The PDK used here is ASAP7 with modified .lib files: the timing, capacitance and power values were changed, while the .lef, .gds and wire RC files are unchanged. All results below are for the modified .lib, and differ from what the original PDK gives.

==> src/rtl/fifo_pkg.sv <==
// fifo_pkg: shared defaults for the 4 x 8 first-word-fall-through FIFO.
//   FIFO_WIDTH : data word width
//   FIFO_DEPTH : number of entries (power of two)
//   FIFO_AW    : pointer width, log2(FIFO_DEPTH)
//   FIFO_CW    : occupancy counter width, FIFO_AW + 1
package fifo_pkg;

  localparam int FIFO_WIDTH = 8;
  localparam int FIFO_DEPTH = 4;
  localparam int FIFO_AW    = 2;
  localparam int FIFO_CW    = FIFO_AW + 1;

endpackage : fifo_pkg

==> src/rtl/fifo_mem.sv <==
// fifo_mem: register-file storage for the FIFO.
//   clk    in  : clock, write on rising edge
//   rst_n  in  : asynchronous active-low reset, clears every entry
//   we     in  : write enable
//   waddr  in  : write address
//   wdata  in  : write data
//   raddr  in  : read address (asynchronous read)
//   rdata  out : mem[raddr], combinational
module fifo_mem
  import fifo_pkg::*;
#(
  parameter int WIDTH = FIFO_WIDTH,
  parameter int DEPTH = FIFO_DEPTH,
  parameter int AW    = FIFO_AW
) (
  input  logic             clk,
  input  logic             rst_n,
  input  logic             we,
  input  logic [AW-1:0]    waddr,
  input  logic [WIDTH-1:0] wdata,
  input  logic [AW-1:0]    raddr,
  output logic [WIDTH-1:0] rdata
);

  logic [WIDTH-1:0] mem [0:DEPTH-1];

  always_ff @(posedge clk or negedge rst_n) begin
    if (!rst_n) begin
      for (int i = 0; i < DEPTH; i++) begin
        mem[i] <= '0;
      end
    end else if (we) begin
      mem[waddr] <= wdata;
    end
  end

  assign rdata = mem[raddr];

endmodule : fifo_mem

==> src/rtl/fifo.sv <==
// fifo: synchronous first-word-fall-through FIFO, single clock domain.
//   clk      in  : clock, all state updates on rising edge
//   rst_n    in  : asynchronous active-low reset, discards all contents
//   data_in  in  : write data
//   wr_en    in  : write request
//   rd_en    in  : read request
//   data_out out : head-of-queue word (stale when empty)
//   full     out : word_count == DEPTH
//   empty    out : word_count == 0
//
// Handshake: a write is accepted on a rising edge where wr_en & ~full, a
// read where rd_en & ~empty, both judged on the flags before the edge. An
// unaccepted request has no effect and is not retried; the producer and
// consumer must hold or re-issue it themselves. The head word is already
// on data_out in the cycle the read is requested (show-ahead).
module fifo
  import fifo_pkg::*;
#(
  parameter int WIDTH = FIFO_WIDTH,
  parameter int DEPTH = FIFO_DEPTH,
  parameter int AW    = FIFO_AW,
  parameter int CW    = FIFO_CW
) (
  input  logic             clk,
  input  logic             rst_n,
  input  logic [WIDTH-1:0] data_in,
  input  logic             wr_en,
  input  logic             rd_en,
  output logic [WIDTH-1:0] data_out,
  output logic             full,
  output logic             empty
);

  logic [AW-1:0] wr_pointer, wr_pointer_d;
  logic [AW-1:0] rd_pointer, rd_pointer_d;
  logic [CW-1:0] word_count, word_count_d;
  logic          wr_accept, rd_accept;

  assign full      = (word_count == CW'(DEPTH));
  assign empty     = (word_count == '0);
  assign wr_accept = wr_en & ~full;
  assign rd_accept = rd_en & ~empty;

  // Pointers are exactly AW bits wide, so the +1 wraps DEPTH-1 -> 0 for free.
  always_comb begin
    wr_pointer_d = wr_pointer;
    rd_pointer_d = rd_pointer;
    word_count_d = word_count;
    if (wr_accept) wr_pointer_d = wr_pointer + AW'(1);
    if (rd_accept) rd_pointer_d = rd_pointer + AW'(1);
    case ({wr_accept, rd_accept})
      2'b10:   word_count_d = word_count + CW'(1);
      2'b01:   word_count_d = word_count - CW'(1);
      default: word_count_d = word_count;
    endcase
  end

  always_ff @(posedge clk or negedge rst_n) begin
    if (!rst_n) begin
      wr_pointer <= '0;
      rd_pointer <= '0;
      word_count <= '0;
    end else begin
      wr_pointer <= wr_pointer_d;
      rd_pointer <= rd_pointer_d;
      word_count <= word_count_d;
    end
  end

  fifo_mem #(
    .WIDTH (WIDTH),
    .DEPTH (DEPTH),
    .AW    (AW)
  ) mem1 (
    .clk   (clk),
    .rst_n (rst_n),
    .we    (wr_accept),
    .waddr (wr_pointer),
    .wdata (data_in),
    .raddr (rd_pointer),
    .rdata (data_out)
  );

endmodule : fifo

==> config.mk <==
export PLATFORM = asap7
export DESIGN_NAME = fifo
export DESIGN_NICKNAME = d
export VERILOG_FILES = /design/src/rtl/fifo_pkg.sv /design/src/rtl/fifo_mem.sv /design/src/rtl/fifo.sv
export SDC_FILE = /design/constraint.sdc
export NUM_CORES = 1
export LEC_CHECK = 0
export ABC_CLOCK_PERIOD_IN_PS = 670
export BC_NLDM_LIB_FILES = /design/modified/asap7sc7p5t_AO_RVT_FF_nldm_211120.lib /design/modified/asap7sc7p5t_INVBUF_RVT_FF_nldm_220122.lib /design/modified/asap7sc7p5t_OA_RVT_FF_nldm_211120.lib /design/modified/asap7sc7p5t_SIMPLE_RVT_FF_nldm_211120.lib /design/modified/asap7sc7p5t_SEQ_RVT_FF_nldm_220123.lib
export BUFFER_PORTS_ARGS = -buffer_cell BUFx4_ASAP7_75t_R
export CAP_MARGIN = 20
export CELL_PAD_IN_SITES_DETAIL_PLACEMENT = 0
export CELL_PAD_IN_SITES_GLOBAL_PLACEMENT = 2
export CORE_AREA = 1 1 8.9 10.6
export CORNER = BC
export CTS_CLUSTER_DIAMETER = 30
export DETAILED_ROUTE_END_ITERATION = 10
export DIE_AREA = 0 0 9.9 11.6
export GPL_ROUTABILITY_DRIVEN = 1
export GPL_TIMING_DRIVEN = 0
export PLACE_DENSITY_LB_ADDON = 0.1
export RECOVER_POWER = 25
export SYNTH_ARGS = -nofsm -noshare
export SYNTH_HDL_FRONTEND = slang
export SYNTH_SLANG_ARGS = --single-unit
==> constraint.sdc <==
# times in ps, capacitances in fF
create_clock -name clk -period 670 [get_ports clk]
set_clock_uncertainty 10 [all_clocks]
set_input_delay 134 -clock clk [delete_from_list [all_inputs] [get_ports clk]]
set_output_delay 134 -clock clk [all_outputs]
set_load 2 [all_outputs]
==> asap7_excerpts/config.mk <==
# From asap7/config.mk (excerpt)
# The design's config.mk overrides what is set with ?=.
export DONT_USE_CELLS          = *x1p*_ASAP7* *xp*_ASAP7*
export DONT_USE_CELLS          += SDF* ICG*
export PLACE_DENSITY ?= 0.60
export MIN_ROUTING_LAYER       ?= M2
export MIN_CLK_ROUTING_LAYER   ?= M4
export MAX_ROUTING_LAYER       ?= M7
==> asap7_excerpts/tech.lef <==
# From asap7/lef/asap7_tech_1x_201209.lef (excerpt)
LAYER M2
  TYPE ROUTING ;
  DIRECTION HORIZONTAL ;
  WIDTH 0.018 ;
  PITCH 0.045 0.036 ;
END M2
LAYER M3
  TYPE ROUTING ;
  DIRECTION VERTICAL ;
  PITCH 0.036 ;
  WIDTH 0.018 ;
END M3
LAYER M4
  TYPE ROUTING ;
  DIRECTION HORIZONTAL ;
  PITCH 0.048 ;
  WIDTH 0.024 ;
END M4
LAYER M5
  TYPE ROUTING ;
  DIRECTION VERTICAL ;
  PITCH 0.048 ;
  WIDTH 0.024 ;
END M5
LAYER M6
  TYPE ROUTING ;
  DIRECTION HORIZONTAL ;
  PITCH 0.064 ;
  WIDTH 0.032 ;
END M6
LAYER M7
  TYPE ROUTING ;
  DIRECTION VERTICAL ;
  PITCH 0.064 ;
  WIDTH 0.032 ;
  TYPE ROUTING ;
  DIRECTION VERTICAL ;
END M7
# From asap7/lef/asap7sc7p5t_28_R_1x_220121a.lef (excerpt)
SITE asap7sc7p5t
  CLASS CORE ;
  SIZE 0.054 BY 0.270 ;
END asap7sc7p5t
==> asap7_excerpts/setRC.tcl <==
# From asap7/setRC.tcl (excerpt)
# Resistance in kohm and capacitance in fF, per um of wire. Final timing uses extracted values instead.
set_layer_rc -layer M2 -resistance 4.62311E-02 -capacitance 1.84542E-01
set_layer_rc -layer M3 -resistance 3.63251E-02 -capacitance 1.53955E-01
set_layer_rc -layer M4 -resistance 2.03083E-02 -capacitance 1.89434E-01
set_layer_rc -layer M5 -resistance 1.93005E-02 -capacitance 1.71593E-01
set_layer_rc -layer M6 -resistance 1.18619E-02 -capacitance 1.76146E-01
set_layer_rc -layer M7 -resistance 1.25311E-02 -capacitance 1.47030E-01
set_wire_rc -signal -resistance 3.23151E-02 -capacitance 1.73323E-01
set_wire_rc -clock -resistance 5.13971E-02 -capacitance 1.44549E-01
==> asap7_excerpts/modified/cells.lib <==
/* Modified .lib (not the original ASAP7 values) */
/* Excerpt of the modified library that the flow read. Cells: for some kinds of gate, the type with
   the most total area after synthesis (run 1). It also covers part of the worst setup path after
   layout (run 1). Some of that path's arcs have their delay table, with only the index points near
   the path's slews and loads. Where several tables fit an arc's edges, the slowest sets its delay;
   tables that set no delay on this path are left out. The other tables are samples, cut to their
   first index points. Units and nominal conditions, the same in each file, are given once. Other
   cells, attributes and tables are omitted. */
/* /design/modified/asap7sc7p5t_AO_RVT_FF_nldm_211120.lib (modified) */
library (asap7sc7p5t_AO_RVT_FF_nldm_211120) {
  delay_model : table_lookup;
  capacitive_load_unit (1,ff);
  leakage_power_unit : "1pW";
  time_unit : "1ps";
  voltage_unit : "1V";
  input_threshold_pct_fall : 50;
  input_threshold_pct_rise : 50;
  nom_voltage : 0.77;
  output_threshold_pct_fall : 50;
  output_threshold_pct_rise : 50;
  slew_lower_threshold_pct_fall : 10;
  slew_lower_threshold_pct_rise : 10;
  slew_upper_threshold_pct_fall : 90;
  slew_upper_threshold_pct_rise : 90;
  lu_table_template (delay_template_7x7_x1) {
    variable_1 : input_net_transition;
    variable_2 : total_output_net_capacitance;
  }
  cell (AO21x1_ASAP7_75t_R) {
    area : 0.08748;
    leakage_power () {
      value : 106.62;
    }
    pin (Y) {
      direction : output;
      function : "(A1 * A2) + (B)";
      timing () {
        related_pin : "B";
        timing_sense : positive_unate;
        timing_type : combinational;
        when : "(!A1 * A2)";
        cell_fall (delay_template_7x7_x1) {
          index_1 ("10, 20");
          index_2 ("0.72, 1.44");
          values ( \
            "14.3296, 16.274", \
            "16.1885, 18.1522" \
          );
        }
      }
    }
    pin (A1) {
      direction : input;
      capacitance : 0.607608;
    }
    pin (A2) {
      direction : input;
      capacitance : 0.62149;
    }
    pin (B) {
      direction : input;
      capacitance : 0.621774;
    }
  }
}
/* /design/modified/asap7sc7p5t_INVBUF_RVT_FF_nldm_220122.lib (modified) */
library (asap7sc7p5t_INVBUF_RVT_FF_nldm_211120) {
  lu_table_template (delay_template_7x7_x1) {
    variable_1 : input_net_transition;
    variable_2 : total_output_net_capacitance;
  }
  cell (BUFx2_ASAP7_75t_R) {
    area : 0.0729;
    leakage_power () {
      value : 121.77;
    }
    pin (Y) {
      direction : output;
      function : "A";
    }
    pin (A) {
      direction : input;
      capacitance : 0.646287;
    }
  }
  cell (BUFx4_ASAP7_75t_R) {
    area : 0.10206;
    pin (Y) {
      direction : output;
      function : "A";
      timing () {
        related_pin : "A";
        timing_sense : positive_unate;
        timing_type : combinational;
        cell_fall (delay_template_7x7_x1) {
          index_1 ("5, 10, 20");
          index_2 ("2.88, 5.76");
          values ( \
            "16.8631, 19.146", \
            "18.2031, 20.5279", \
            "21.2903, 23.6015" \
          );
        }
      }
    }
    pin (A) {
      direction : input;
      capacitance : 0.651802;
    }
  }
  cell (INVx1_ASAP7_75t_R) {
    area : 0.04374;
    leakage_power () {
      value : 45.9888;
    }
    pin (Y) {
      direction : output;
      function : "!A";
      timing () {
        related_pin : "A";
        timing_sense : negative_unate;
        timing_type : combinational;
        cell_rise (delay_template_7x7_x1) {
          index_1 ("5, 10");
          index_2 ("0.72, 1.44");
          values ( \
            "5.81731, 8.02926", \
            "7.47277, 9.91282" \
          );
        }
      }
    }
    pin (A) {
      direction : input;
      capacitance : 0.834134;
    }
  }
}
/* /design/modified/asap7sc7p5t_OA_RVT_FF_nldm_211120.lib (modified) */
library (asap7sc7p5t_OA_RVT_FF_nldm_211120) {
  lu_table_template (delay_template_7x7_x1) {
    variable_1 : input_net_transition;
    variable_2 : total_output_net_capacitance;
  }
  power_lut_template (power_template_7x7_x1) {
    variable_1 : input_transition_time;
    variable_2 : total_output_net_capacitance;
  }
  cell (OA211x2_ASAP7_75t_R) {
    area : 0.11664;
    pin (Y) {
      direction : output;
      function : "(A1 * B * C) + (A2 * B * C)";
      timing () {
        related_pin : "B";
        timing_sense : positive_unate;
        timing_type : combinational;
        when : "(A1 * A2 * C)";
        cell_fall (delay_template_7x7_x1) {
          index_1 ("10, 20");
          index_2 ("1.44, 2.88");
          values ( \
            "36.6586, 40.5406", \
            "40.881, 44.7686" \
          );
        }
      }
    }
    pin (A1) {
      direction : input;
      capacitance : 0.579048;
    }
    pin (A2) {
      direction : input;
      capacitance : 0.610348;
    }
    pin (B) {
      direction : input;
      capacitance : 0.467608;
    }
    pin (C) {
      direction : input;
      capacitance : 0.478569;
    }
  }
  cell (OA21x2_ASAP7_75t_R) {
    area : 0.10206;
    leakage_power () {
      value : 165.75;
    }
    pin (Y) {
      direction : output;
      function : "(A1 * B) + (A2 * B)";
      internal_power () {
        related_pin : "B";
        when : "(!A1 * A2)";
        rise_power (power_template_7x7_x1) {
          index_1 ("5, 10, 20");
          index_2 ("1.44, 2.88, 5.76");
          values ( \
            "0.349338, 0.365505, 0.38352", \
            "0.339845, 0.354939, 0.373912", \
            "0.332193, 0.342994, 0.349648" \
          );
        }
      }
    }
    pin (A1) {
      direction : input;
      capacitance : 0.661642;
    }
    pin (A2) {
      direction : input;
      capacitance : 0.693884;
    }
    pin (B) {
      direction : input;
      capacitance : 0.680863;
    }
  }
}
/* /design/modified/asap7sc7p5t_SIMPLE_RVT_FF_nldm_211120.lib (modified) */
library (asap7sc7p5t_SIMPLE_RVT_FF_nldm_250407) {
  lu_table_template (delay_template_7x7) {
    variable_1 : input_net_transition;
    variable_2 : total_output_net_capacitance;
  }
  power_lut_template (power_template_7x7) {
    variable_1 : input_transition_time;
    variable_2 : total_output_net_capacitance;
  }
  cell (AND3x1_ASAP7_75t_R) {
    area : 0.08748;
    cell_leakage_power : 103.817;
    leakage_power () {
      value : 103.817;
    }
    pin (Y) {
      direction : output;
      function : "(A * B * C)";
      timing () {
        related_pin : "A";
        timing_sense : positive_unate;
        timing_type : combinational;
        cell_rise (delay_template_7x7) {
          index_1 ("5, 10");
          index_2 ("0.72, 1.44");
          values ( \
            "16.3551, 19.0132", \
            "17.659, 20.3023" \
          );
        }
      }
    }
    pin (A) {
      direction : input;
      capacitance : 0.614123;
    }
    pin (B) {
      direction : input;
      capacitance : 0.5757;
    }
    pin (C) {
      direction : input;
      capacitance : 0.606692;
    }
  }
  cell (NAND2x1_ASAP7_75t_R) {
    area : 0.08748;
    cell_leakage_power : 127.06;
    leakage_power () {
      value : 127.06;
    }
    pin (Y) {
      direction : output;
      function : "(!A) + (!B)";
      timing () {
        related_pin : "B";
        timing_sense : negative_unate;
        timing_type : combinational;
        cell_fall (delay_template_7x7) {
          index_1 ("40, 80");
          index_2 ("0.72, 1.44, 2.88");
          values ( \
            "9.28427, 12.6462, 17.9122", \
            "10.8072, 15.1505, 22.2135" \
          );
        }
      }
      internal_power () {
        related_pin : "B";
        rise_power (power_template_7x7) {
          index_1 ("5, 10, 20");
          index_2 ("0.72, 1.44");
          values ( \
            "0.33928, 0.370942", \
            "0.309443, 0.336914", \
            "0.298895, 0.315329" \
          );
        }
      }
    }
    pin (A) {
      direction : input;
      capacitance : 1.2732;
    }
    pin (B) {
      direction : input;
      capacitance : 1.27505;
    }
  }
  cell (NOR2x1_ASAP7_75t_R) {
    area : 0.08748;
    cell_leakage_power : 81.195;
    leakage_power () {
      value : 81.195;
    }
    pin (Y) {
      direction : output;
      function : "(!A * !B)";
      timing () {
        related_pin : "A";
        timing_sense : negative_unate;
        timing_type : combinational;
        cell_rise (delay_template_7x7) {
          index_1 ("5, 10");
          index_2 ("0.72, 1.44, 2.88");
          values ( \
            "8.10003, 10.3552, 14.766", \
            "9.55497, 11.8821, 16.315" \
          );
        }
      }
    }
    pin (A) {
      direction : input;
      capacitance : 0.904235;
    }
    pin (B) {
      direction : input;
      capacitance : 0.916478;
    }
  }
  cell (OR3x1_ASAP7_75t_R) {
    area : 0.08748;
    cell_leakage_power : 168.912;
    leakage_power () {
      value : 168.912;
    }
    pin (Y) {
      direction : output;
      function : "(A) + (B) + (C)";
      timing () {
        related_pin : "A";
        timing_sense : positive_unate;
        timing_type : combinational;
        cell_rise (delay_template_7x7) {
          index_1 ("5, 10");
          index_2 ("0.72, 1.44");
          values ( \
            "8.28799, 10.0149", \
            "9.45553, 11.1846" \
          );
        }
      }
    }
    pin (A) {
      direction : input;
      capacitance : 0.699454;
    }
    pin (B) {
      direction : input;
      capacitance : 0.65611;
    }
    pin (C) {
      direction : input;
      capacitance : 0.691507;
    }
  }
  cell (TIEHIx1_ASAP7_75t_R) {
    area : 0.04374;
    cell_leakage_power : 1.35781;
    leakage_power () {
      value : 1.35781;
    }
    pin (H) {
      direction : output;
      function : "1";
    }
  }
  cell (XNOR2x2_ASAP7_75t_R) {
    area : 0.16038;
    cell_leakage_power : 271.682;
    leakage_power () {
      value : 271.682;
    }
    pin (Y) {
      direction : output;
      function : "(A * B) + (!A * !B)";
      timing () {
        related_pin : "A";
        timing_sense : non_unate;
        timing_type : combinational;
        cell_rise (delay_template_7x7) {
          index_1 ("5, 10, 20");
          index_2 ("1.44, 2.88");
          values ( \
            "19.2838, 21.3925", \
            "20.3584, 22.4721", \
            "22.239, 24.35" \
          );
        }
      }
    }
    pin (A) {
      direction : input;
      capacitance : 1.23375;
    }
    pin (B) {
      direction : input;
      capacitance : 1.15635;
    }
  }
}
/* /design/modified/asap7sc7p5t_SEQ_RVT_FF_nldm_220123.lib (modified) */
library (asap7sc7p5t_SEQ_RVT_FF_nldm_220123) {
  lu_table_template (delay_template_7x7) {
    variable_1 : input_net_transition;
    variable_2 : total_output_net_capacitance;
  }
  power_lut_template (passive_power_template_7x1) {
    variable_1 : input_transition_time;
  }
  cell (DFFASRHQNx1_ASAP7_75t_R) {
    area : 0.37908;
    leakage_power () {
      value : 400.409;
    }
    pin (QN) {
      direction : output;
      function : "IQN";
      timing () {
        related_pin : "CLK";
        timing_sense : non_unate;
        timing_type : rising_edge;
        cell_rise (delay_template_7x7) {
          index_1 ("20, 40, 80");
          index_2 ("0.72, 1.44, 2.88");
          values ( \
            "57.6335, 62.5929, 70.7575", \
            "63.1502, 68.0903, 76.2572", \
            "70.336, 75.3004, 83.4623" \
          );
        }
      }
    }
    pin (CLK) {
      direction : input;
      capacitance : 0.56353;
      internal_power () {
        when : "(!D * !RESETN * !SETN * !QN)";
        rise_power (passive_power_template_7x1) {
          index_1 ("5, 10, 20");
          values ( \
            "0.35457, 0.34944, 0.34447" \
          );
        }
      }
    }
    pin (D) {
      direction : input;
      capacitance : 0.69824;
    }
    pin (RESETN) {
      direction : input;
      capacitance : 0.899258;
    }
    pin (SETN) {
      direction : input;
      capacitance : 1.3042;
    }
    ff (IQN,IQNN) {
      clear : "!SETN";
      clocked_on : "CLK";
      next_state : "!D";
      preset : "!RESETN";
    }
  }
}
Results with the modified .lib:
### Word level (Yosys, flattened, before mapping)

Index checks and enable logic that the tools add are counted.

| storage, ports and cells | value |
|---|---|
| output and inout bits | 10 |
| register bits after elaboration | 39 |
| input bits | 12 |

| operators by class | value |
|---|---|
| reductions and logical operators | 3 |
| muxes and demuxes | 7 |
| $add $sub $neg | 4 |
| magnitude comparators | 3 |
| eq/ne operators | 3 |
| bitwise operators | 6 |

Operators with widths:

| cell | count |
|---|---|
| 32-bit bitwise mux | 1 |
| 8-bit 2-to-1 mux | 3 |
| 8-bit binary-select mux with 2-bit select | 1 |
| 8-bit demux with 2-bit select | 1 |
| 3-bit >= comparator, second input constant | 2 |
| 2-bit NOT with 3-bit output | 2 |
| 3-bit one-hot mux with 2 select lines | 1 |
| 2-bit by 1-bit adder with 2-bit output, second input constant | 2 |
| 3-bit by 1-bit adder with 3-bit output, second input constant | 1 |
| 3-bit == test, second input constant | 1 |
| 3-bit zero test | 1 |
| 3-bit by 1-bit less-than comparator with 1-bit output, second input constant | 1 |
| 3-bit by 1-bit subtractor with 3-bit output, second input constant | 1 |
| 1-bit AND | 2 |
| 2-bit by 1-bit == test with 1-bit output, second input constant | 1 |
| 2-bit == test, second input constant | 1 |
| 1-bit NOT | 2 |
| 2-bit nonzero test | 1 |
| 1-bit logical AND | 1 |

### Depth between registers and ports, before layout

Gate-level depths: netlist (run 1).

| logic depth | value |
|---|---|
| depth in word-level cells | 6 |
| gate-level depth with buffers | 7 |
| mapped depth without buffers | 4 |

### By module

From an unflattened synthesis (run 1), not the netlist that was laid out.

| second synthesis, totals | value |
|---|---|
| cell total of the unflattened synthesis | 230 |
| area total of the unflattened synthesis | 32.120 um^2 |

By module, submodules not included:

| module | seq. area each (um^2) | area each (um^2) | instances | cells an instance |
|---|---|---|---|---|
| fifo_mem | 12.131 | 25.690 | 1 | 182 |
| fifo | 2.654 | 6.430 | 1 | 48 |

### Least setup slack after synthesis (run 1)

No wires, ideal clock.

| path | value |
|---|---|
| path type | register -> output |
| start point | register rd_pointer[1] |
| end point | output data_out[1] |
| arrival time | 158.9 ps |
| data required time | 526.0 ps |
| buffers on the path | 2 |
| setup slack | 367.1 ps |
| stages on the path, launching flop included | 6 |
| path through | DFFASRHQNx1 > BUFx2 > BUFx2 > NAND2x1 > OA211x2 > AO21x1 |

| between the ends | value |
|---|---|
| cells in the longest elaborated chain, start to end | 4 |

RTL lines:

| what | RTL line | text |
|---|---|---|
| start: declaration | fifo.sv:35 | `logic [AW-1:0] rd_pointer, rd_pointer_d;` |
| start signal: assignment | fifo.sv:65 | `rd_pointer <= rd_pointer_d;` |
| 2-bit NOT with 3-bit output (implied by the code) | fifo_mem.sv:37 | `assign rdata = mem[raddr];` |
| 8-bit binary-select mux with 2-bit select | fifo_mem.sv:37 |  |
| 8-bit 2-to-1 mux (implied by the code) (2 in a row) | fifo_mem.sv:37 |  |
| end: declaration | fifo.sv:29 | `output logic [WIDTH-1:0] data_out,` |

No other way between the ends. The select of a mux whose other input is x is not followed.

### Final worst setup path (run 1)

| path | value |
|---|---|
| start point | register rd_pointer[1] |
| end point | output data_out[5] |

The elaborated chain is that of the path after synthesis.

### Use of the excerpt's cells after synthesis (run 1)

Instances and area:

| cell type | count | area (um^2) |
|---|---|---|
| DFFASRHQNx1 | 39 | 14.784 |
| NAND2x1 | 36 | 3.149 |
| OA21x2 | 25 | 2.552 |
| AO21x1 | 25 | 2.187 |
| OA211x2 | 11 | 1.283 |
| INVx1 | 25 | 1.094 |
| AND3x1 | 11 | 0.962 |
| NOR2x1 | 9 | 0.787 |
| BUFx2 | 8 | 0.583 |
| XNOR2x2 | 3 | 0.481 |
| OR3x1 | 3 | 0.262 |
| TIEHIx1 | 1 | 0.044 |
| types not in the excerpt (12) | 22 | 2.668 |
| all cells | 218 | 30.837 |

### Worst setup path after layout (run 1), arc by arc

Loads are pin plus wire capacitance. Wire resistance can move a delay away from a plain table lookup.

| launch | value |
|---|---|
| path type | register -> output |
| launch clock arrival | 35.6 ps |

Arcs:

| cell type | arc | edge in and out | input wire delay (ps) | input slew (ps) | fanout | load (fF) | arc delay (ps) |
|---|---|---|---|---|---|---|---|
| DFFASRHQNx1 | CLK -> QN | rise -> rise | 0.0 | 25.5 | 1 | 0.71 | 59.1 |
| BUFx2 | A -> Y | rise -> rise | 0.1 | 18.2 | 6 | 6.56 | 21.0 |
| BUFx2 | A -> Y | rise -> rise | 1.0 | 21.1 | 10 | 14.86 | 30.7 |
| NAND2x1 | B -> Y | rise -> fall | 2.6 | 45.1 | 1 | 0.67 | 9.2 |
| OA211x2 | B -> Y | fall -> fall | 0.1 | 12.8 | 1 | 0.68 | 35.8 |
| AO21x1 | B -> Y | fall -> fall | 0.1 | 12.5 | 1 | 0.97 | 15.4 |
| BUFx4 | A -> Y | fall -> fall | 0.1 | 8.3 | 1 | 2.14 | 17.1 |

| end of the path | value |
|---|---|
| arrival time | 228.1 ps |
| data required time | 526.0 ps |
| setup slack | 297.9 ps |

Results with the modified .lib:
==> results of run 1 <==
## cells in the final DEF, fill, tap and decap left out
master        n
AND2x2        4
AND3x1       11
AND3x4        1
AO211x2       1
AO21x1       25
AOI21x1       1
BUFx2        14
BUFx3         5
BUFx4        20
BUFx6f        2
DFFASRHQNx1  39
INVx1        25
INVx2         3
NAND2x1      36
NAND2x2       1
NOR2x1        9
OA211x2      11
OA21x2       25
OAI21x1       2
OR2x2         1
OR3x1         3
OR3x4         1
OR5x1         1
TIEHIx1      39
XNOR2x2       3
XOR2x2        2
## worst register-to-register path, stage by stage (launching register included)
cell and delay, ps:
DFFASRHQNx1 91, NAND2x2 26, OAI21x1 42, BUFx6f 30, NAND2x1 12, OA21x2 24
## power by group through the flow
| stage | clock network [mW] | registers (mW) | logic, mW |
|---|---|---|---|
| CTS | 0.0458 | 0.195 | 0.362 |
| finish | 0.0453 | 0.194 | 0.359 |
| detailed placement | 0 | 0.198 | 0.361 |
| floorplan | 0 | 0.195 | 0.297 |
| global route | 0.0485 | 0.197 | 0.373 |
| global placement | 0 | 0.198 | 0.360 |
## state kept, by name (all words and copies together), names as in the netlist
name,flops
rd_pointer,2
mem1.mem,32
wr_pointer,2
word_count,3
## final timing paths
kind,from,endpoint
min in group asynchronous,rst_n,mem1.mem[26]
worst min-delay path,mem1.mem[12],mem1.mem[12]
worst min register to register,mem1.mem[12],mem1.mem[12]
max in group asynchronous,rst_n,word_count[2]
worst max-delay path,rd_pointer[1],data_out[5]
worst max register to register,word_count[1],mem1.mem[30]
## cell families after synthesis
kind of cell / after synthesis / share of synthesized area [%]
AND/OR/NAND/NOR: 68 / 20.1
other: 1 / 0.142
XOR/XNOR: 5 / 2.60
buffers and inverters: 40 / 7.80
flip-flops: 39 / 47.9
AO/OA/AOI/OAI: 65 / 21.4
## routing by layer
metal / share of wire, % / up-vias
M1: - / 801
M2: 40 / 1172
M3: 51 / 81
M4: 6.4 / 15
M5: 2.7 / 0
M6: 0 / 0
M7: 0 / -
## area by class of cell
cell class / instances / area share (%)
multi-input combinational: 138 / 36.6
inverter: 25 / 2.94
clock buffer: 5 / 0.980
buffer: 15 / 3.53
clock inverter: 3 / 0.470
timing repair buffer: 21 / 5.68
sequential: 39 / 39.7
tie: 39 / 4.59
tap: 70 / 5.49
## metrics by stage
stage | cell area (sq um) | instances | power, mW | hold WS (ps)
floorplan | 32.5 | 256 | 0.492 | 39.5
global placement | 36.7 | 347 | 0.558 | 40.9
detailed placement | 36.7 | 347 | 0.559 | 41.6
CTS | 37.2 | 355 | 0.603 | 42.3
global route | 37.2 | 355 | 0.619 | 44.1
finish | 37.2 | 355 | 0.599 | 42.3
==> flow_summary.json, run 1 <==
{
  "outcome": "finished, final reports clean",
  "die_height_um": 11.6,
  "dr_wl_m3_um": 305,
  "globalRoutem4Util_pct": 1.73,
  "critPathKind": "flop to output port",
  "crit_arrival_ps": 228,
  "viasPerCell": 5.83,
  "hold_viol_final": 0,
  "cp-start-kind": "flop",
  "end_kind": "output port",
  "syn-cell-area_sq_um": 30.8,
  "wl_um": 596,
  "io_buffers": 21,
  "synth_top_area_share_pct": 47.9,
  "crit_chain": "BUFx2 -> BUFx2 -> NAND2x1 -> OA211x2 -> AO21x1 -> BUFx4",
  "grt_util_all_layers_pct": 6.61,
  "pre_cts_slack_ps": 343,
  "p_comb_share_pct": 60.0,
  "yosys.cell_count.top_type": "DFFASRHQNx1",
  "grt_most_used_layer": "M2",
  "regArea_sq_um": 14.8,
  "gp_congestion": 0.532,
  "r2r_cells": 5,
  "worst_pin_slew_ps": 141,
  "crit_buf_inv": 3,
  "finalSetupTns_ps": 0,
  "synth_cells": 218,
  "power_switching_mw": 0.203,
  "avgSynthCellArea_sq_um": 0.141,
  "leakage_nw": 30.7,
  "cpPeakStageDelay_ps": 59,
  "clkLatencyLatePin_ps": 36,
  "antenna_cells": 0,
  "rsz0062_at_grt": "false",
  "drv_slew": 0,
  "nets": 296,
  "core_sq_um": 74.0,
  "yosys-top-cells-area": "DFFASRHQNx1 48%, NAND2x1 10%, OA21x2 8.3%",
  "syn_to_final_growth_pct": 20.6,
  "final_util_pct": 50.3,
  "nFillCells": 455,
  "clock_power_share_pct": 7.6,
  "synth_cell_types": 24,
  "ctsResizeCount": 0,
  "synthArstFlopShare_pct": 100,
  "drtPass1Iterations": 3,
  "cp_max_fo": 10,
  "ctsHoldBuffers": 0,
  "p_seq_share_pct": 32.5,
  "slowest_stage": "DFFASRHQNx1",
  "ys.flop_type": "DFFASRHQNx1",
  "dp_hpwl_um": 406,
  "cap_violations": 0,
  "period_share_pct": 55.5,
  "power.density_nw_per_um2": 16100,
  "path_delay_family": "buffers and inverters",
  "ys_seq_area_share_pct": 47.9,
  "rows": 35,
  "clk_pin_slew_worst_paths_ps": 26,
  "drtIter0Drc": 38,
  "tritoncts": "built",
  "synth_largest_area_cell": "DFFASRHQNx1",
  "m2_length_um": 236,
  "hold_depth": 1,
  "cpMostUsedCell": "BUFx2",
  "grt_max_degree": 40,
  "ys_seq_elements": 39,
  "multiInputGateArea_sq_um": 13.6,
  "drc": 0,
  "cts-buffers-inserted": 5,
  "grt_pass1_vias": 1878,
  "synth_common_cells": "39 x DFFASRHQNx1, 36 x NAND2x1, 25 x AO21x1, 25 x INVx1, 25 x OA21x2",
  "r2r_slack_ps": 419,
  "crit_cells": 6,
  "grt_use_m3_pct": 14.0,
  "root_buffer": "BUFx2",
  "finalCriticalPeriod_ps": 372,
  "grt_pass1_wl_um": 942,
  "dr_wl_m4_um": 38,
  "die-area_sq_um": 115,
  "post_drt_wl_per_cell_um": 1.68,
  "vias": 2069,
  "worstPathRequired_ps": 526,
  "fp.dieW_um": 9.90,
  "overflow": 0,
  "cts_buffer_depth": 2,
  "h-tree-depth": 2,
  "fmax_mhz": 2690,
  "ant_nets": 0,
  "slew-limit-headroom_pct": 55.8,
  "setup_viol": 0,
  "clock-sinks": 39,
  "yosysWarnings": 1,
  "hold_class": "flop to flop",
  "irDropWorstVdd_v": 0.00216,
  "initial_utilization_pct": 41.7,
  "m2_usage_pct": 14.6,
  "p_int_mw": 0.396,
  "setup_ws_ps": 298,
  "num_io_pins": 22,
  "switching_share_pct": 33.9,
  "drive_gt1_share_pct": 33.0,
  "cts_setup_buffers": 0
}
No activity file was read; power rests on OpenSTA's default activity.
==> inputs of run 2 (changes only) <==
- ABC_CLOCK_PERIOD_IN_PS: 670 -> 358
- CORE_AREA: 1 1 8.9 10.6 -> 1 1 9.2 11
- DIE_AREA: 0 0 9.9 11.6 -> 0 0 10.2 12
- clock period: 670 -> 358 ps (I/O delays scaled with it)
Results with the modified .lib:
==> run 2 against run 1 <==
Against the previous run:
- register-to-register slack lost 310 ps
- count of clock-buffer cells in the layout grew 2
- worst setup slack lost 250 ps
- final cell count grew 0.56%
- clock power grew 94%
- critical path depth is the same
- worst hold slack lost 12 ps
- cell area grew 0.24%
- core utilization shrank 3.2 points
- largest power group unchanged
==> flow_summary.json, run 2 (same netlist as run 1, synthesis figures left out) <==
{
  "r2r_start": "word_count[1]",
  "end_kind": "output port",
  "grt_pass1_wl_um": 1010,
  "root_buffer": "BUFx2",
  "crit_arrival_ps": 228,
  "hold_viol_final": 0,
  "worst_pin_slew_ps": 127,
  "rsz0062_at_grt": "false",
  "critPathLaunch": "rd_pointer[1]",
  "wl_um": 617,
  "largest_reg_flops": 32,
  "rows": 36,
  "cts_buffer_depth": 2,
  "clock-sinks": 39,
  "cpMostUsedCell": "BUFx2",
  "hold_class": "input port to asynchronous set/reset pin",
  "cpPeakStageDelay_ps": 59,
  "final_cell_mix": "39 x DFFASRHQNx1, 39 x TIEHIx1, 36 x NAND2x1",
  "grt_pass1_vias": 2024,
  "crit_chain": "BUFx2 -> BUFx2 -> NAND2x1 -> OA211x2 -> AO21x1 -> BUFx4",
  "nFillCells": 476,
  "critPathKind": "flop to output port",
  "outcome": "finished, final reports clean",
  "power.density_nw_per_um2": 30100,
  "viasPerCell": 5.73,
  "drive_gt1_share_pct": 33.0,
  "clkLatencyLatePin_ps": 36,
  "leakage_nw": 30.7,
  "io_buffers": 21,
  "r2r_end": "mem1.mem[31]",
  "m2_length_um": 240,
  "cp-start-kind": "flop",
  "slew-limit-headroom_pct": 60.2,
  "cap_violations": 0,
  "ctsResizeCount": 0,
  "drtIter0Drc": 38,
  "vias": 2044,
  "r2r_slack_ps": 110,
  "tritoncts": "built",
  "worstPathRequired_ps": 276,
  "syn_to_final_growth_pct": 20.9,
  "drc": 0,
  "post_drt_wl_per_cell_um": 1.73,
  "cp_max_fo": 10,
  "dp_hpwl_um": 411,
  "h-tree-depth": 2,
  "irDropWorstVdd_v": 0.00422,
  "placed_cells": 349,
  "setup_viol": 0,
  "drv_slew": 0,
  "grt_max_degree": 40,
  "die_height_um": 12,
  "grt_util_all_layers_pct": 6.74,
  "overflow": 0,
  "finalSetupTns_ps": 0,
  "die-area_sq_um": 122,
  "fmax_mhz": 3230,
  "nets": 296,
  "largest_register": "mem1.mem",
  "r2r_cells": 5,
  "endpoint": "data_out[5]",
  "power_mw": 1.12,
  "fp.dieW_um": 10.2,
  "dr_wl_m3_um": 320,
  "cts_setup_buffers": 0,
  "gp_congestion": 0.517,
  "core_sq_um": 79.3,
  "clk_pin_slew_worst_paths_ps": 25,
  "drtPass1Iterations": 3,
  "dr_wl_m4_um": 38,
  "reg_top3": "mem1.mem (32), word_count (3)",
  "slowest_stage": "DFFASRHQNx1",
  "ant_nets": 0,
  "num_io_pins": 22,
  "finalCriticalPeriod_ps": 310,
  "period_share_pct": 86.5,
  "final_cells": 357,
  "ctsHoldBuffers": 0,
  "antenna_cells": 0,
  "cts-buffers-inserted": 5,
  "initial_utilization_pct": 38.9
}
[run 2: cell count changes in the layout (fill, tap and decap cells not counted), sizes merged]
cell / change
BUF: +2
INV: -2
[run 2: through the flow]
step	area [sq um]	setup WS (ps)	util, %	hold slack (ps)
5_1_grt	37.3	40.3	47.0	31.5
3_3_place_gp	36.7	93.5	46.4	41.5
4_1_cts	37.3	47.9	47.1	20.9
3_5_place_dp	36.7	93.7	46.4	41.5
6_report	37.3	48.3	47.0	30.7
2_1_floorplan	32.5	117	-	37.9
[run 2: critical path, delay by kind of cell, from the launching register on]
kind	cells	cell delay (ps)
DFF	1	59
and+or+nand+nor	1	9
AOI/OAI and AO/OA	2	51
buffers and inverters	3	69
[run 2: area by class of cell]
| type | instances | area [sq um] | area share, % |
|---|---|---|---|
| inverters | 25 | 1.09 | 2.93 |
| flip-flops and latches | 39 | 14.8 | 39.7 |
| repair buffers | 21 | 2.11 | 5.67 |
| tie cells | 39 | 1.71 | 4.58 |
| clock buffers | 7 | 0.510 | 1.37 |
| plain buffers | 15 | 1.31 | 3.52 |
| multi-input cells | 138 | 13.6 | 36.5 |
| clock inverters | 1 | 0.0583 | 0.156 |
| well taps | 72 | 2.10 | 5.63 |
[run 2: where the power goes]
| group | internal [mW] | switching (mW) | leakage [nW] | total (mW) |
|---|---|---|---|---|
| Combinational | 0.419 | 0.253 | 20.5 | 0.672 |
| Sequential | 0.297 | 0.0666 | 9.75 | 0.364 |
| Clock | 0.0294 | 0.0583 | 0.472 | 0.0877 |
[run 2: per-layer routing]
layer	vias up	share of wire (%)	global-route usage [%]
M1	801	-	-
M2	1150	39	14.6
M3	74	52	14.3
M4	19	6.2	1.91
M5	0	2.8	1.96
M6	0	0	0
M7	-	0	0
[run 2: how the worst min path moves through the flow]
stage	to	slack, ps	depth (start not counted)
floorplan	mem1.mem[0]	38	0
global placement	mem1.mem[12]	42	1
detailed placement	mem1.mem[12]	42	1
CTS	mem1.mem[1]	21	1
global route	mem1.mem[6]	31	2
finish	mem1.mem[17]	31	1
==> inputs of run 3 (changes only) <==
- CORE_AREA: 1 1 9.2 11 -> 1 1 9.1 10.9
- CTS_BUF_LIST: unset -> BUFx8_ASAP7_75t_R
- DIE_AREA: 0 0 10.2 12 -> 0 0 10.1 11.9
Results with the modified .lib:
==> run 3 against run 2 <==
Against the previous run:
- combinational power about the same
- die area decreased by 1.8%
- core utilization increased by 1.3 points
==> flow_summary.json, run 3 (same netlist as run 1, synthesis figures left out) <==
{
  "outcome": "finished, final reports clean",
  "syn_to_final_growth_pct": 22.5,
  "grt_max_degree": 40,
  "tritoncts": "built",
  "clk_pin_slew_worst_paths_ps": 12,
  "reg_top3": "mem1.mem (32), word_count (3)",
  "largest_register": "mem1.mem",
  "path_delay_family": "buffers and inverters",
  "critPathKind": "flop to output port",
  "drc": 0,
  "cts_setup_buffers": 0,
  "gp_congestion": 0.514,
  "cpPeakStageDelay_ps": 54,
  "num_io_pins": 22,
  "period_share_pct": 84.9,
  "nets": 296,
  "ctsHoldBuffers": 0,
  "rsz0062_at_grt": "false",
  "setup_ws_ps": 54.0,
  "placed_area_sq_um": 36.7,
  "clock-sinks": 39,
  "dp_hpwl_um": 410,
  "slew-limit-headroom_pct": 59.8,
  "grt_util_all_layers_pct": 6.85,
  "drtIter0Drc": 32,
  "core_sq_um": 78.2,
  "final_util_pct": 48.3,
  "h-tree-depth": 2,
  "post_drt_wl_per_cell_um": 1.74,
  "wl_um": 620,
  "cp_max_fo": 10,
  "nFillCells": 433,
  "placed_cells": 349,
  "pre_cts_slack_ps": 94.0,
  "drive_gt1_share_pct": 32.6,
  "cap_violations": 0,
  "irDropWorstVdd_v": 0.00551,
  "cts-buffers-inserted": 5,
  "final_cells": 357,
  "fmax_mhz": 3290,
  "crit_buf_inv": 3,
  "io_buffers": 21,
  "crit_chain": "BUFx2 -> BUFx2 -> NAND2x1 -> OA211x2 -> AO21x1 -> BUFx4",
  "cts_buffer_depth": 2,
  "finalSetupTns_ps": 0,
  "die_height_um": 11.9,
  "r2r_slack_ps": 111,
  "vias": 2065,
  "r2r_start": "word_count[1]",
  "overflow": 0,
  "power.density_nw_per_um2": 31200,
  "multiInputGateArea_sq_um": 13.6,
  "regArea_sq_um": 14.8,
  "clkLatencyLatePin_ps": 33,
  "viasPerCell": 5.78,
  "fp.dieW_um": 10.1,
  "finalCriticalPeriod_ps": 304,
  "cp-start-kind": "flop",
  "hold_viol_final": 0,
  "drv_slew": 0,
  "setup_viol": 0,
  "grt_pass1_wl_um": 993,
  "ctsResizeCount": 0,
  "initial_utilization_pct": 39.4,
  "crit_arrival_ps": 222,
  "worst_pin_slew_ps": 128,
  "final_cell_mix": "39 x DFFASRHQNx1, 39 x TIEHIx1, 36 x NAND2x1",
  "grt_pass1_vias": 1901,
  "ant_nets": 0,
  "largest_reg_flops": 32,
  "end_kind": "output port",
  "cpMostUsedCell": "BUFx2",
  "antenna_cells": 0,
  "hold_class": "input port to asynchronous set/reset pin",
  "slowest_stage": "DFFASRHQNx1",
  "leakage_nw": 31.5,
  "die-area_sq_um": 120,
  "drtPass1Iterations": 3,
  "rows": 36,
  "stdcell_area_sq_um": 37.8,
  "r2r_cells": 5,
  "worstPathRequired_ps": 276,
  "r2r_end": "mem1.mem[30]",
  "root_buffer": "BUFx8"
}
[run 3: per-stage QoR]
stage,power (mW),hold slack (ps)
3_3_place_gp,1.04,41.0
3_5_place_dp,1.05,41.4
5_1_grt,1.22,39.3
2_1_floorplan,0.920,37.9
4_1_cts,1.19,28.9
6_report,1.18,35.5
[run 3: metal layers]
layer	part of all wire [%]	GRT usage (%)	routed length [um]
M2	42	16.2	258
M3	49	13.4	304
M4	6.6	2.00	41
M5	2.6	1.89	16
M6	0	0	0
M7	0	0	0
[run 3: cell type report]
class | instances | area share, %
sequential | 39 | 39.1
clock inverter | 3 | 0.502
buffer | 15 | 3.47
tap | 72 | 5.56
clock buffer | 5 | 2.32
tie | 39 | 4.52
multi-input combinational | 138 | 36.0
inverter | 25 | 2.89
timing repair buffer | 21 | 5.60
[run 3: power breakdown]
part | switching (mW) | leakage (nW) | total (mW) | internal (mW)
combinational | 0.255 | 20.5 | 0.675 | 0.420
sequential | 0.0664 | 9.75 | 0.366 | 0.299
clock | 0.0664 | 1.23 | 0.139 | 0.0730
total | 0.388 | 31.5 | 1.18 | 0.792
[run 3: worst max-delay path by stage]
stage / from / cells past startpoint / end / slack [ps]
finish: rd_pointer[1] / 6 / data_out[5] / 54
global route: rd_pointer[1] / 6 / data_out[5] / 48
CTS: rd_pointer[1] / 6 / data_out[5] / 56
detailed placement: rd_pointer[1] / 6 / data_out[5] / 94
global placement: rd_pointer[1] / 6 / data_out[5] / 93
floorplan: rd_pointer[1] / 5 / data_out[1] / 117
